$ cat src/rtl/pipeline_sequencer_pkg.sv
// Shared types, PC-source encodings and parameter checks for the pipeline sequencer.
package pipeline_sequencer_pkg;

   typedef enum logic [1:0] {
      StIdle  = 2'b00,
      StBoot  = 2'b01,
      StRun   = 2'b10,
      StDrain = 2'b11
   } state_e;

   localparam logic [1:0] PC_SEQ    = 2'b00;
   localparam logic [1:0] PC_RESET  = 2'b01;
   localparam logic [1:0] PC_BRANCH = 2'b10;

   function automatic bit params_legal(input int unsigned num_stages,
                                       input int unsigned exec_stage,
                                       input int unsigned resolve_stage);
      return (num_stages >= 3) && (num_stages <= 16) && (exec_stage > 0) &&
             (exec_stage <= resolve_stage) && (resolve_stage < num_stages);
   endfunction

   function automatic logic [4:0] count_ones(input logic [15:0] vec);
      logic [4:0] cnt;
      cnt = '0;
      for (int unsigned i = 0; i < 16; i++) begin
         cnt = cnt + 5'(vec[i]);
      end
      return cnt;
   endfunction

endpackage

$ cat src/rtl/pipe_valid_chain.sv
// Per-stage valid token shift register with hold, single-stage bubble insert and flush mask.
module pipe_valid_chain #(
   parameter int unsigned NUM_STAGES   = 6,
   parameter int unsigned BUBBLE_STAGE = 3
) (
   input  logic                  clk,
   input  logic                  rst_n,
   input  logic [NUM_STAGES-1:0] stage_en,
   input  logic                  inject,
   input  logic                  bubble,
   input  logic [NUM_STAGES-1:0] flush_mask,
   output logic [NUM_STAGES-1:0] valid
);

   logic [NUM_STAGES-1:0] valid_q, valid_d, shifted;

   always_comb begin
      shifted = {valid_q[NUM_STAGES-2:0], inject};
      if (bubble) shifted[BUBBLE_STAGE] = 1'b0;
      // Flush overrides hold so a cleared stage can never keep a stale token.
      valid_d = ((stage_en & shifted) | (~stage_en & valid_q)) & ~flush_mask;
   end

   always_ff @(posedge clk or negedge rst_n) begin
      if (!rst_n) valid_q <= '0;
      else        valid_q <= valid_d;
   end

   assign valid = valid_q;

endmodule

$ cat src/rtl/pipeline_sequencer.sv
// Pipeline control: boot/run/drain FSM, stall and flush steering, saturating bubble counter.
module pipeline_sequencer
   import pipeline_sequencer_pkg::*;
#(
   parameter int unsigned NUM_STAGES    = 6,
   parameter int unsigned EXEC_STAGE    = 2,
   parameter int unsigned RESOLVE_STAGE = 3,
   parameter int unsigned CNT_W         = 16
) (
   input  logic                  clk,
   input  logic                  rst_n,
   input  logic                  start,
   input  logic                  halt_req,
   input  logic                  hazard_req,
   input  logic                  branch_taken,
   output logic [NUM_STAGES-1:0] stage_valid,
   output logic [NUM_STAGES-1:0] stage_en,
   output logic                  load_pc,
   output logic [1:0]            sel_pc,
   output logic [1:0]            state,
   output logic [CNT_W-1:0]      bubble_count
);

   if (!params_legal(NUM_STAGES, EXEC_STAGE, RESOLVE_STAGE)) begin : g_param_check
      $error("pipeline_sequencer: illegal stage parameters");
   end

   localparam int unsigned SumW = ((CNT_W > 5) ? CNT_W : 5) + 1;
   localparam logic [SumW-1:0] CntMax = SumW'({CNT_W{1'b1}});

   state_e                state_q, state_d;
   logic                  run, active, branch, hazard, inject;
   logic [NUM_STAGES-1:0] flush_mask;
   logic [15:0]           flush_src;
   logic [4:0]            add;
   logic [SumW-1:0]       sum;
   logic [CNT_W-1:0]      count_q, count_d;

   always_comb begin
      run    = (state_q == StRun);
      active = run || (state_q == StDrain);
      branch = active && branch_taken && stage_valid[RESOLVE_STAGE];
      hazard = active && hazard_req && stage_valid[EXEC_STAGE] && !branch;
      inject = run && !halt_req;

      stage_en = '0;
      if (active) begin
         stage_en = '1;
         if (hazard) begin
            for (int unsigned i = 0; i <= EXEC_STAGE; i++) stage_en[i] = 1'b0;
         end
      end

      load_pc = 1'b0;
      sel_pc  = PC_SEQ;
      state_d = state_q;
      unique case (state_q)
         StIdle: if (start) state_d = StBoot;
         StBoot: begin
            load_pc = 1'b1;
            sel_pc  = PC_RESET;
            state_d = StRun;
         end
         StRun: begin
            if (branch) begin
               load_pc = 1'b1;
               sel_pc  = PC_BRANCH;
            end else begin
               load_pc = !halt_req && !hazard;
            end
            if (halt_req) state_d = StDrain;
         end
         StDrain: if (stage_valid == '0) state_d = StIdle;
         default: state_d = StIdle;
      endcase

      flush_mask = '0;
      for (int unsigned i = 0; i < NUM_STAGES; i++) begin
         flush_mask[i] = branch && (i <= RESOLVE_STAGE);
      end

      // Only tokens younger than the branch are lost; the branch itself moves on.
      flush_src = '0;
      for (int unsigned i = 0; i < RESOLVE_STAGE; i++) flush_src[i] = stage_valid[i];

      add     = branch ? count_ones(flush_src) : {4'b0, hazard};
      sum     = SumW'(count_q) + SumW'(add);
      count_d = (sum > CntMax) ? '1 : sum[CNT_W-1:0];
   end

   always_ff @(posedge clk or negedge rst_n) begin
      if (!rst_n) begin
         state_q <= StIdle;
         count_q <= '0;
      end else begin
         state_q <= state_d;
         count_q <= count_d;
      end
   end

   pipe_valid_chain #(
      .NUM_STAGES  (NUM_STAGES),
      .BUBBLE_STAGE(EXEC_STAGE + 1)
   ) u_valid_chain (
      .clk       (clk),
      .rst_n     (rst_n),
      .stage_en  (stage_en),
      .inject    (inject),
      .bubble    (hazard),
      .flush_mask(flush_mask),
      .valid     (stage_valid)
   );

   assign state        = state_q;
   assign bubble_count = count_q;

endmodule

$ cat config.mk
export PLATFORM = ihp-sg13g2
export DESIGN_NAME = pipeline_sequencer
export DESIGN_NICKNAME = d
export VERILOG_FILES = /design/src/rtl/pipeline_sequencer_pkg.sv /design/src/rtl/pipe_valid_chain.sv /design/src/rtl/pipeline_sequencer.sv
export SDC_FILE = /design/constraint.sdc
export NUM_CORES = 1
export LEC_CHECK = 0
export BUFFER_PORTS_ARGS = -buffer_cell sg13g2_buf_2
export CAP_MARGIN = 20
export CORE_UTILIZATION = 45
export CTS_CLUSTER_SIZE = 5
export DETAILED_ROUTE_END_ITERATION = 8
export GPL_ROUTABILITY_DRIVEN = 0
export PLACE_DENSITY_LB_ADDON = 0.1
export RECOVER_POWER = 50
export SYNTH_ARGS = -nofsm -noshare
export SYNTH_HDL_FRONTEND = slang
export SYNTH_SLANG_ARGS = --single-unit
$ cat constraint.sdc
create_clock -name clk -period 1.24 [get_ports clk]
set_input_delay 0.186 -clock clk [delete_from_list [all_inputs] [get_ports clk]]
set_output_delay 0.186 -clock clk [all_outputs]
set_load 0.02 [all_outputs]
Yosys cells after proc, flatten, opt, wreduce, memory -nomap -nowiden
Cells that the tools add are included.
{ "totals": {"inputBits": 6, "elab_cells": 46, "output_inout_bits": 33, "reg_bits": 24} }
{ "classes": {"magnitude_cmp": 1, "mux": 13, "n_reduce_logical": 14, "n_eq_ne": 6, "add_sub_neg": 3, "bitwise": 6} }
{ "op_table": {"columns": ["cell", "n"], "rows": [
  ["AND 6 bit", 3],
  ["adder 16 x 3 -> 17 bit", 1],
  ["> comparator 17 x 16 -> 1 bit (second input constant)", 1],
  ["two-way mux 16 bit", 1],
  ["two-way mux 2 bit", 4],
  ["case mux 2 bit (4 select lines)", 1],
  ["logical AND 1 bit", 7],
  ["logical NOT 6 bit", 1],
  ["two-way mux 3 bit", 2],
  ["two-way mux 6 bit", 1],
  ["inverter 4 -> 6 bit", 1],
  ["inverter 6 bit", 1],
  ["OR 6 bit", 1],
  ["== test 2 bit (second input constant)", 2],
  ["inequality test 2 bit (second input constant)", 2],
  ["case mux 2 bit (2 select lines)", 1],
  ["adder 2 x 1 -> 3 bit", 1],
  ["logical NOT 1 bit", 3],
  ["AND reduction 3 bit", 1],
  ["adder 1 x 1 -> 2 bit", 1],
  ["== test 2 x 1 -> 1 bit (second input constant)", 1],
  ["logical NOT 2 bit", 1],
  ["two-way mux 1 bit", 2],
  ["inequality test 2 x 1 -> 1 bit (second input constant)", 1],
  ["other kinds (2)", 2]
]} }

Logic depth before layout (Yosys ltp)
Gate-level depths: netlist (run 1).
{ "logic_depth": {"word_depth": 12, "mapped_depth": 7, "depth_no_buf": 6} }

Hierarchy
From an unflattened synthesis (run 1), not the netlist that was laid out.
{ "unflattened": {"hier_cells": 148, "area_unflattened_um2": 2453.0} }
{ "by_module_without_submodules": {"columns": ["mod", "n_inst", "cells_per_inst", "seq_area_each_um2", "area_each_um2"], "rows": [
  ["pipeline_sequencer", 1, 124, 881.8, 2001.2],
  ["pipe_valid_chain", 1, 24, 293.9, 451.8]
]} }

Least setup slack after synthesis (run 1)
OpenSTA, ideal clock, no wires.
{ "synth_path": {"path_kind": "reg2reg", "start": "register u_valid_chain.valid_q[2], in the netlist u_valid_chain.valid[2]", "end": "register count_q[7], in the netlist bubble_count[7]", "slack_ns": -0.120, "arrival_time_ns": 1.236, "stages_incl_launch_ff": 8, "t_required_ns": 1.117, "setup_time_ns": 0.123, "n_path_buf": 1, "path_cell_list": "dfrbpq_1 xnor2_1 xnor2_1 o21ai_1 nand4_1 buf_4 a21oi_1 mux2_2"} }
{ "synth_between": {"elab_chain_len": 6} }
{ "synth_lines": {"columns": ["element", "line_no", "rtl"], "rows": [
  ["from (decl)", "pipe_valid_chain.sv:15", "logic [NUM_STAGES-1:0] valid_q, valid_d, shifted;"],
  ["from (signal assigned)", "pipe_valid_chain.sv:26", "else valid_q <= valid_d;"],
  ["parallel branches: the longest is 2 deep, another holds adder 2 x 1 -> 3 bit", null, null],
  ["two-way mux 3 bit *", "pipeline_sequencer.sv:86", "add = branch ? count_ones(flush_src) : {4'b0, hazard};"],
  ["adder 16 x 3 -> 17 bit *", "pipeline_sequencer.sv:87", "sum = SumW'(count_q) + SumW'(add);"],
  ["> comparator 17 x 16 -> 1 bit", "pipeline_sequencer.sv:88", "count_d = (sum > CntMax) ? '1 : sum[CNT_W-1:0];"],
  ["two-way mux 16 bit *", "pipeline_sequencer.sv:88", null],
  ["net count_d[7]", "pipeline_sequencer.sv:37", "logic [CNT_W-1:0] count_q, count_d;"],
  ["to (signal assigned)", "pipeline_sequencer.sv:97", "count_q <= count_d;"],
  ["to (decl)", "pipeline_sequencer.sv:37", null]
]} }
Mark *: on every way through the listed nets, which the timed path passes.
A chain may end at the register's enable or synchronous reset.

Worst setup path after layout (run 1)
{ "layout_path": {"start": "register u_valid_chain.valid_q[3], in the netlist u_valid_chain.valid[3]", "end": "register count_q[7], in the netlist bubble_count[7]"} }
{ "layout_between": {"elab_chain_len": 7} }
{ "layout_lines": {"columns": ["element", "line_no", "rtl"], "rows": [
  ["logical AND 1 bit *", "pipeline_sequencer.sv:42", "branch = active && branch_taken && stage_valid[RESOLVE_STAGE];"],
  ["logical NOT 1 bit", "pipeline_sequencer.sv:43", "hazard = active && hazard_req && stage_valid[EXEC_STAGE] && !branch;"],
  ["logical AND 1 bit", "pipeline_sequencer.sv:43", null],
  ["two-way mux 3 bit *", "pipeline_sequencer.sv:86", null],
  ["adder 16 x 3 -> 17 bit *", "pipeline_sequencer.sv:87", null],
  ["> comparator 17 x 16 -> 1 bit", "pipeline_sequencer.sv:88", null],
  ["two-way mux 16 bit *", "pipeline_sequencer.sv:88", null],
  ["net count_d[7]", "pipeline_sequencer.sv:37", null]
]} }
Mark *: on every way through the listed nets, which the timed path passes. The rest lies on a longest branch.

==> impl_results.md, run 1 <==
- Final Max Slew Viols: 0
- Initial Util: 46.5%
- Top post-synthesis cells by count: dfrbpq_1 (24), nand2_1 (18), inv_1 (14)
- Starting DRT DRC Count: 47
- Clock sink count: 24
- P_sw: 0.000916 W
- Crit path kind: reg2reg
- Tmin final: 1.27 ns
- CP max stage delay: 0.21 ns
- Register area share after synthesis: 48.0%
- Syn avg cell area: 16.0 um^2
- CTS tree: done
- TAP cells: 0
- Crit-path slowest cell: dfrbpq_2
- FMAX: 0.786 GHz
- CTS Buffer Depth: 2
- Total Power: 0.00286 W
- Pin count of the biggest net entering global routing: 9
- Vias post-DR: 1327
- Total congestion overflow: 0
- Drt drc: 0
- Netlist cell types: 26
- Max-cap violations: 0
- Tot GR Track Use: 6.39%
- Total wire length: 5.34 mm
- Post-Place Setup Slack: -0.0127 ns
- Metal3 Use GR: 9.87%
- GRT Max-Usage Layer: Metal2
- Sw Share: 32.0%
- Design area: 3240 um^2
- Area after DPL: 3040 um^2
- First-pass GRT wire length: 8.68 mm
- Count leader, synth: dfrbpq_1
- Final setup violation count: 5
- I/O pin total: 39
- Max rail drop VDD: 9.38 mV
- Synthesized Nets: 159
- Final Hold Viols: 0
- Die W: 109 um
- Initial antenna violation count: 0
- Clock share of power: 12.2%
- Clock Latency Late Sink: 0.19 ns
- H-Tree Depth: 2
- Routed length on Metal4: 34 um
- CTS Root Cell: buf_4
- Wl on Metal2: 3.02 mm
- Flip-flop and latch count after synthesis: 24
- Worst clock skew: 0.00803 ns
- DR WL/cell: 22.4 um
- Top FF cell, synth: dfrbpq_1
- Proportion of layout cells with a drive suffix above 1: 27.7%
- Hpwl dp: 4.12 mm
- ANT nets after route: 0
- Number of fill cells: 284
- Core Rows: 19
- Pleak: 146 nW
- Reg power frac: 50.2%
- GRT Metal4 Usage: 0%
- Violated checks: negative setup slack
- Most used cell, CP: nand3_1
- IO buf count: 38
- Core area: 5270 um^2
- Reg clk slew, reported paths: 0.05 ns
- Crit. End Element: register
- Setup crit start kind: register
- Post-synth top area share: 48.0%
- Worst path cell trace: nand3_1 -> buf_2 -> nor4_2 -> nand3_1 -> and2_2 -> buf_1 -> a21oi_2 -> mux2_2
- NumNets Final: 243
- Worst Hold Class: in2reg
- Max FO, Critical Path: 4
- Buf/Inv on CP: 2
- Via density: 5.58
- Worst-Margin Slew: 0.235 ns
- Metal3 WL: 2.28 mm
- Die outline height: 109 um
- Outcome: complete, but fails checks
- Min Hold Slack: 0.195 ns
- Mapped cell area: 2450 um^2
- TritonCTS Buffers: 5
- CP top delay family: simple AND/OR/NAND/NOR gates
- Synth area leader: dfrbpq_1
- Combinational power share: 37.7%
- Critical Path RT: 1.31 ns
- Full die area: 11800 um^2
- Int Pwr: 0.00194 W
- Synth Instances: 153
- N_diodes: 0
- YS warnings: 1
- Slew margin rel.: 90.6%
- RSZ-0062 raised after global routing: yes
- TritonRoute pass-1 iters: 4
- Metal2 usage: 16.6%
- Worst setup margin: -0.0329 ns
- Final period util: 103%
- Pwr per Cell Area: 884 nW/um^2
- Max-fanout violation count: 0
- Synth-to-Final Area Change: 32.0%
- Worst path arrival time: 1.35 ns
- Main area contributors after synthesis: dfrbpq_1 (48%), mux2_1 (9.6%), nand2_1 (5.3%)
- Vias in the first global route: 1367
[power groups by stage]
stage	combinational, W	sequential, W	clock [W]
finish	0.00108	0.00144	0.000348
global route	0.00118	0.00145	0.000387
CTS	0.00103	0.00143	0.000361
detailed placement	0.00102	0.00144	0
global placement	0.00101	0.00144	0
floorplan	0.000491	0.00154	0
[final timing paths]
path,start,endpoint,slack (ns),cells past startpoint
max,u_valid_chain.valid[3],bubble_count[7],-0.03,8
min,start,state[0],0.20,3
max reg2reg,u_valid_chain.valid[3],bubble_count[7],-0.03,8
min reg2reg,bubble_count[15],bubble_count[15],0.33,1
max in group asynchronous,rst_n,bubble_count[12],0.67,2
min in group asynchronous,rst_n,bubble_count[4],0.26,1
[flip-flops by register name, indices dropped and copies added, names as in the netlist]
register             flops
bubble_count            16
state                    2
u_valid_chain.valid      6
[metal layers]
metal	part of all wire, %	up-vias
Metal5	0	-
Metal2	57	597
Metal1	-	718
Metal4	0.64	0
Metal3	43	12
[worst register-to-register path, stage by stage (launching register included)]
cell and delay (ns):
dfrbpq_2 0.21, nand3_1 0.10, buf_2 0.11, nor4_2 0.13
nand3_1 0.11, and2_2 0.12, buf_1 0.09, a21oi_2 0.10
mux2_2 0.20
[final cells by class]
class	count	area, um^2	area share, %
timing repair buffer	87	722	22.3
sequential	24	1180	36.6
inverter	14	76.2	2.36
multi-input combinational	105	1160	35.8
clock buffer	8	94.3	2.92
[what timing repair did]
| action | CTS | global route |
|---|---|---|
| pin swaps | 3 | 7 |
| gates resized for setup | 2 | 10 |
| hold buffers | 0 | 0 |
| endpoints found under the hold margin | 0 | 0 |
| endpoints found under the setup margin | 7 | 20 |
| setup buffers | 0 | 8 |
[placed cells by master (no fill, tap or decap)]
cell      Yosys  routed
buf_2         1      46
buf_1         8      43
dfrbpq_1     24      19
nand2_1      18      18
inv_1        14      14
o21ai_1      13      13
mux2_1       13      13
nand3_1       8       8
nand4_1       8       8
a21oi_1      13       8
buf_4         1       6
nor2_1        5       5
a21oi_2       0       5
xnor2_1       5       5
dfrbpq_2      0       5
and2_1        5       4
a21o_1        3       3
and2_2        1       2
nor3_1        2       2
nor4_1        3       2
nor4_2        0       1
or3_1         1       1
mux2_2        1       1
a221oi_1      1       1
and3_1        1       1
nand3b_1      1       1
nand2b_1      1       1
or2_1         1       1
a22oi_1       1       1
[cell families (layout without fill, tap and decap cells)]
family          count (synthesis)  count (layout)  synth area share (%)
simple gates                   55              55                  20.0
flops                          24              24                  48.0
mux                            14              14                  10.4
xor+xnor                        5               5                  2.96
buf+inv                        24             109                  6.44
compound gates                 31              31                  12.2
[metrics by stage]
step | std cells | utilization [%] | TNS (ns)
after global routing | 238 | 61.3 | -1.46
after detailed placement | 222 | 57.6 | -0.0220
after CTS | 230 | 59.5 | 0
after global placement | 222 | 57.6 | -0.0471
final | 238 | 61.3 | -0.0602
after floorplan | 153 | - | -0.223
Note: power is estimated with default switching activity, not from simulation.
==> run 2, diff against run 1 <==
--- a/config.mk
+++ b/config.mk
@@ -8,11 +8,13 @@
 export BUFFER_PORTS_ARGS = -buffer_cell sg13g2_buf_2
 export CAP_MARGIN = 20
 export CORE_UTILIZATION = 45
+export CTS_BUF_LIST = sg13g2_buf_8
 export CTS_CLUSTER_SIZE = 5
 export DETAILED_ROUTE_END_ITERATION = 8
 export GPL_ROUTABILITY_DRIVEN = 0
 export PLACE_DENSITY_LB_ADDON = 0.1
 export RECOVER_POWER = 50
+export SKIP_CTS_REPAIR_TIMING = 1
 export SYNTH_ARGS = -nofsm -noshare
 export SYNTH_HDL_FRONTEND = slang
 export SYNTH_SLANG_ARGS = --single-unit
==> run 2 against run 1 <==
Compared with the run above:
- the flow still finishes with violations (negative setup slack)
- sequential cell count did not move
- worst hold slack gained 0.049 ns
- routed wire length is 0.17% lower
- clock power up 46%
- count of clock-buffer cells in the layout shrank 3
- fmax shrank 1.8%
- setup slack lost 0.023 ns
- critical path type unchanged
==> impl_results.md, run 2 (synthesis results as in run 1) <==
- Outcome: complete, but fails checks
- Violated checks: negative setup slack
- Max-fanout violation count: 0 (unchanged)
- Non-filler cells, final: 237 (-0.42%)
- Final period util: 105% (+1.9 points)
- Core area: 5270 um^2 (unchanged)
- Clock sink count: 24 (unchanged)
- Final setup violation count: 10 (+5)
- Total wire length: 5.33 mm (-0.17%)
- ANT nets after route: 0 (unchanged)
- Clock Latency Late Sink: 0.14 ns (-0.05 ns)
- Starting DRT DRC Count: 53 (+13%)
- Area after DPL: 3040 um^2 (unchanged)
- Worst path cell trace: nand3_1 -> buf_1 -> nor4_2 -> nand3_1 -> and2_2 -> buf_1 -> a21oi_2 -> mux2_2
- Max FO, Critical Path: 4 (unchanged)
- TAP cells: 0 (unchanged)
- Worst-Margin Slew: 0.236 ns (+0.00133 ns)
- Number of fill cells: 290 (+2.1%)
- Core Rows: 19 (unchanged)
- Vias post-DR: 1341 (+1.1%)
- IO buf count: 38 (unchanged)
- Worst setup margin: -0.0559 ns (-0.0230 ns)
- RSZ-0062 raised after global routing: yes
- Synth-to-Final Area Change: 31.8%
- H-Tree Depth: 2 (unchanged)
- Max rail drop VDD: 10.6 mV (+13%)
- Worst clock skew: 0.00433 ns (-0.00370 ns)
- Pleak: 145 nW (about the same)
- Post-layout util: 61.3% (-0.069 points)
- Via density: 5.66 (+1.5%)
- Pin count of the biggest net entering global routing: 9 (unchanged)
- Vias in the first global route: 1371 (+0.29%)
- CP top delay family: simple AND/OR/NAND/NOR gates
- Total congestion overflow: 0 (unchanged)
- Most frequent cells in the layout: buf_1 (52), buf_2 (33), dfrbpq_1 (20), nand2_1 (18), inv_1 (17)
- CTS Buffer Depth: 2 (unchanged)
- CTS Root Cell: buf_8
- Max reg flops: 16 (unchanged)
- N_diodes: 0 (unchanged)
- Buf/Inv on CP: 2 (unchanged)
- Reg clk slew, reported paths: 0.03 ns (-0.02 ns)
- DR WL/cell: 22.5 um (+0.25%)
- Full die area: 11800 um^2 (unchanged)
- Hpwl dp: 4.12 mm (unchanged)
- Setup crit start kind: register
- Total Power: 0.00300 W (+4.8%)
- First-pass GRT wire length: 8.68 mm (about the same)
- Tot GR Track Use: 6.42% (+0.034 points)
- Placed cell count: 222 (unchanged)
- Critical Path RT: 1.26 ns (-0.05 ns)
- Crit-path slowest cell: dfrbpq_1
- Die outline height: 109 um (unchanged)
- TritonCTS Buffers: 5 (unchanged)
- Worst path arrival time: 1.32 ns (-0.03 ns)
- Proportion of layout cells with a drive suffix above 1: 21.1% (-6.6 points)
- CP max stage delay: 0.21 ns (about the same)
- Worst Hold Class: in2reg
- NumNets Final: 242 (-0.41%)
- Drt drc: 0 (unchanged)
- FMAX: 0.772 GHz (-1.8%)
- TritonRoute pass-1 iters: 4 (unchanged)
- Die W: 109 um (unchanged)
- CTS tree: done
- I/O pin total: 39 (unchanged)
- Final Hold Viols: 0 (unchanged)
- Min Hold Slack: 0.244 ns (+0.0490 ns)
- Pwr per Cell Area: 928 nW/um^2 (+4.9%)
- Final Max Slew Viols: 0 (unchanged)
- Max-cap violations: 0 (unchanged)
- Crit. End Element: register
- Initial antenna violation count: 0 (unchanged)
- Design area: 3230 um^2 (-0.11%)
- Initial Util: 46.5% (unchanged)
- Most common cell after layout, fill and taps aside: buf_1
- Crit path kind: reg2reg
- Tmin final: 1.30 ns (+0.0230 ns)
- Slew margin rel.: 90.6% (about the same)
## run 2: changes by cell type in the layout (fill, tap and decap cells not counted), sizes merged
cell  previous run  this run
inv             14        17
buf             95        91
## run 2: final timing paths
kind,from,end,slack (ns),cells after the start
max in group asynchronous,rst_n,bubble_count[12],0.62,2
worst min-delay path,start,state[0],0.24,3
worst max register to register,u_valid_chain.valid[3],bubble_count[7],-0.06,8
worst max-delay path,u_valid_chain.valid[3],bubble_count[7],-0.06,8
worst min register to register,bubble_count[15],bubble_count[15],0.33,1
min in group asynchronous,rst_n,bubble_count[4],0.31,1
## run 2: where the power goes
part           switching (W)  internal (W)
Sequential          0.000122       0.00131
Clock               0.000203      0.000305
Combinational       0.000618      0.000436
## run 2: stage by stage
stage	worst slack (ns)	TNS, ns
finish	-0.0559	-0.361
global route	-0.154	-1.65
CTS	-0.0214	-0.0415
detailed placement	-0.0127	-0.0220
global placement	-0.0164	-0.0471
floorplan	-0.0299	-0.223
## run 2: cell type report
cell class | count | area [um^2] | share of cell area, %
Timing Repair Buffer | 86 | 691 | 21.4
Clock inverter | 3 | 16.3 | 0.505
Inverter | 14 | 76.2 | 2.36
Sequential cell | 24 | 1180 | 36.6
Clock buffer | 5 | 118 | 3.65
Multi-Input combinational cell | 105 | 1150 | 35.5
## run 2: worst reg2reg max path, stage by stage, from the launching register on
cell      delay [ns]
dfrbpq_1        0.21
nand3_1         0.14
buf_1           0.11
nor4_2          0.11
nand3_1         0.11
and2_2          0.12
buf_1           0.09
a21oi_2         0.09
mux2_2          0.20
## run 2: routing by layer
metal | GRT usage [%] | wire (um) | up-vias
Metal5 | 0 | 0 | -
Metal4 | 0 | 78 | 0
Metal3 | 10.1 | 2300 | 25
Metal2 | 16.5 | 2950 | 601
Metal1 | - | - | 715
==> run 3, diff against run 2 <==
==> constraint.sdc (replaced) <==
create_clock -name clk -period 1.55 [get_ports clk]
set_input_delay 0.2325 -clock clk [delete_from_list [all_inputs] [get_ports clk]]
set_output_delay 0.2325 -clock clk [all_outputs]
set_load 0.02 [all_outputs]
==> run 3 against run 2 <==
Compared with the run above:
- the run now ends clean
- via count fell by 13%
- worst hold slack better by 0.014 ns
- critical path depth unchanged
- register-to-register slack better by 0.19 ns
- non-clock buffer count is 34 lower
- critical path type unchanged
- highest routed layer unchanged
==> impl_results.md, run 3 (synthesis results as in run 1) <==
- Outcome: complete, no violations
- Crit path kind: reg2reg
- Slew margin rel.: 91.1% (+0.58 points)
- Max reg flops: 16 (unchanged)
- Critical Path RT: 1.57 ns (+0.31 ns)
- Total congestion overflow: 0 (unchanged)
- Starting DRT DRC Count: 68 (+28%)
- Final Max Slew Viols: 0 (unchanged)
- Crit. End Element: register
- Drt drc: 0 (unchanged)
- Tmin final: 1.41 ns (+0.119 ns)
- Tot GR Track Use: 5.47% (-0.95 points)
- Max-cap violations: 0 (unchanged)
- FMAX: 0.707 GHz (-8.4%)
- Most frequent cells in the layout: buf_1 (28), buf_2 (24), dfrbpq_1 (22), nand2_1 (18), inv_1 (14)
- TritonRoute pass-1 iters: 4 (unchanged)
- Hold endpoint: u_valid_chain.valid[3]
- Min Hold Slack: 0.259 ns (+0.0142 ns)
- Clock Latency Late Sink: 0.14 ns (about the same)
- Crit-path slowest cell: dfrbpq_1
- Die outline height: 109 um (unchanged)
- Vias in the first global route: 1240 (-9.6%)
- Max rail drop VDD: 6.85 mV (-35%)
- CP max stage delay: 0.25 ns (+0.04 ns)
- Metal2 usage: 13.5% (-3.0 points)
- Setup crit start kind: register
- Pin count of the biggest net entering global routing: 9 (unchanged)
- Number of fill cells: 306 (+5.5%)
- Worst setup margin: 0.135 ns (+0.191 ns)
- Vias post-DR: 1169 (-13%)
- Total wire length: 4.61 mm (-14%)
- I/O pin total: 39 (unchanged)
- Hold Path Stages: 2 (-1)
- First-pass GRT wire length: 7.34 mm (-15%)
- R2R cell count: 8 (unchanged)
- TritonCTS Buffers: 5 (unchanged)
- IO buf count: 38 (unchanged)
- Worst Hold Class: in2reg
- Hold Crit Start: hazard_req
- Reg clk slew, reported paths: 0.03 ns (about the same)
- Post-Place Setup Slack: 0.107 ns (+0.119 ns)
- ANT nets after route: 0 (unchanged)
- Final period util: 91.3% (-13 points)
- Die W: 109 um (unchanged)
- Proportion of layout cells with a drive suffix above 1: 17.0% (-4.1 points)
- Pleak: 160 nW (+10%)
- Worst R2R End: bubble_count[12]
- Max FO, Critical Path: 7 (+3)
- Synth-to-Final Area Change: 19.0%
- Initial antenna violation count: 0 (unchanged)
- NumNets Final: 208 (-14%)
- Clock sink count: 24 (unchanged)
- Worst-Margin Slew: 0.222 ns (-0.0145 ns)
- Full die area: 11800 um^2 (unchanged)
- Core Rows: 19 (unchanged)
- CTS Buffer Depth: 2 (unchanged)
- Most common cell after layout, fill and taps aside: buf_1
- Core area: 5270 um^2 (unchanged)
- H-Tree Depth: 2 (unchanged)
- GRT Metal4 Usage: 0% (unchanged)
- Hpwl dp: 3.68 mm (-11%)
- Reg2reg setup slack: 0.14 ns (+0.19 ns)
- Max-fanout violation count: 0 (unchanged)
- CTS Root Cell: buf_8
- N_diodes: 0 (unchanged)
- Metal3 Use GR: 8.98% (-1.1 points)
- DR WL/cell: 23.0 um (+2.4%)
- Most used cell, CP: buf_1
- Post-layout util: 55.3% (-6.0 points)
- Initial Util: 46.5% (unchanged)
- Pwr per Cell Area: 775 nW/um^2 (-16%)
- Final Hold Viols: 0 (unchanged)
- Worst clock skew: 0.00207 ns (-0.00226 ns)
- Worst path cell trace: nand3_1 -> buf_1 -> a21oi_2 -> nand4_1 -> and2_1 -> buf_1 -> a21oi_1 -> mux2_1
- Worst path arrival time: 1.44 ns (+0.12 ns)
- Via density: 5.85 (+3.3%)
- Reg2reg start: u_valid_chain.valid[3]
- GRT Max-Usage Layer: Metal2
- CTS tree: done
- Final setup violation count: 0 (-10)
- TAP cells: 0 (unchanged)
run 3: final cells by class:
type	instances	area (um^2)	share of cell area [%]
timing repair buffer	52	421	14.4
multi-input combinational	105	1120	38.5
inverter	14	76.2	2.61
clock buffer	5	118	4.04
sequential	24	1180	40.4
run 3: worst max-delay path by stage:
stage,startpoint,slack [ns],endpoint,cells after the start
6_report,u_valid_chain.valid[3],0.14,bubble_count[12],8
5_1_grt,u_valid_chain.valid[3],-0.003,bubble_count[12],7
2_1_floorplan,u_valid_chain.valid[2],0.19,bubble_count[7],7
4_1_cts,u_valid_chain.valid[2],0.1,bubble_count[10],8
3_3_place_gp,branch_taken,0.14,bubble_count[12],8
3_5_place_dp,u_valid_chain.valid[2],0.11,bubble_count[10],8
run 3: through the flow:
step                      setup TNS [ns]  area (um^2)  total power, W  cells
final                                  0         2920         0.00226    200
after global routing            -0.00260         2920         0.00238    200
after floorplan                        0         2450         0.00162    153
after CTS                              0         2920         0.00228    198
after detailed placement               0         2800         0.00189    193
after global placement                 0         2800         0.00188    193
run 3: worst max-delay path, delay by kind of cell (launching register included):
| kind | cells | cell delay, ns |
|---|---|---|
| muxes | 1 | 0.18 |
| DFF | 1 | 0.25 |
| and+or+nand+nor | 3 | 0.42 |
| AOI/OAI and AO/OA | 2 | 0.22 |
| buffers and inverters | 2 | 0.24 |
run 3: per-layer routing:
| metal | routed length (um) | vias up |
|---|---|---|
| Metal5 | 0 | - |
| Metal4 | 89 | 0 |
| Metal3 | 2010 | 23 |
| Metal2 | 2510 | 505 |
| Metal1 | - | 641 |
run 3: power breakdown:
part	internal (W)	switching, W
sequential	0.00105	0.000137
combinational	0.000281	0.000416
clock	0.000238	0.000140
total	0.00157	0.000694
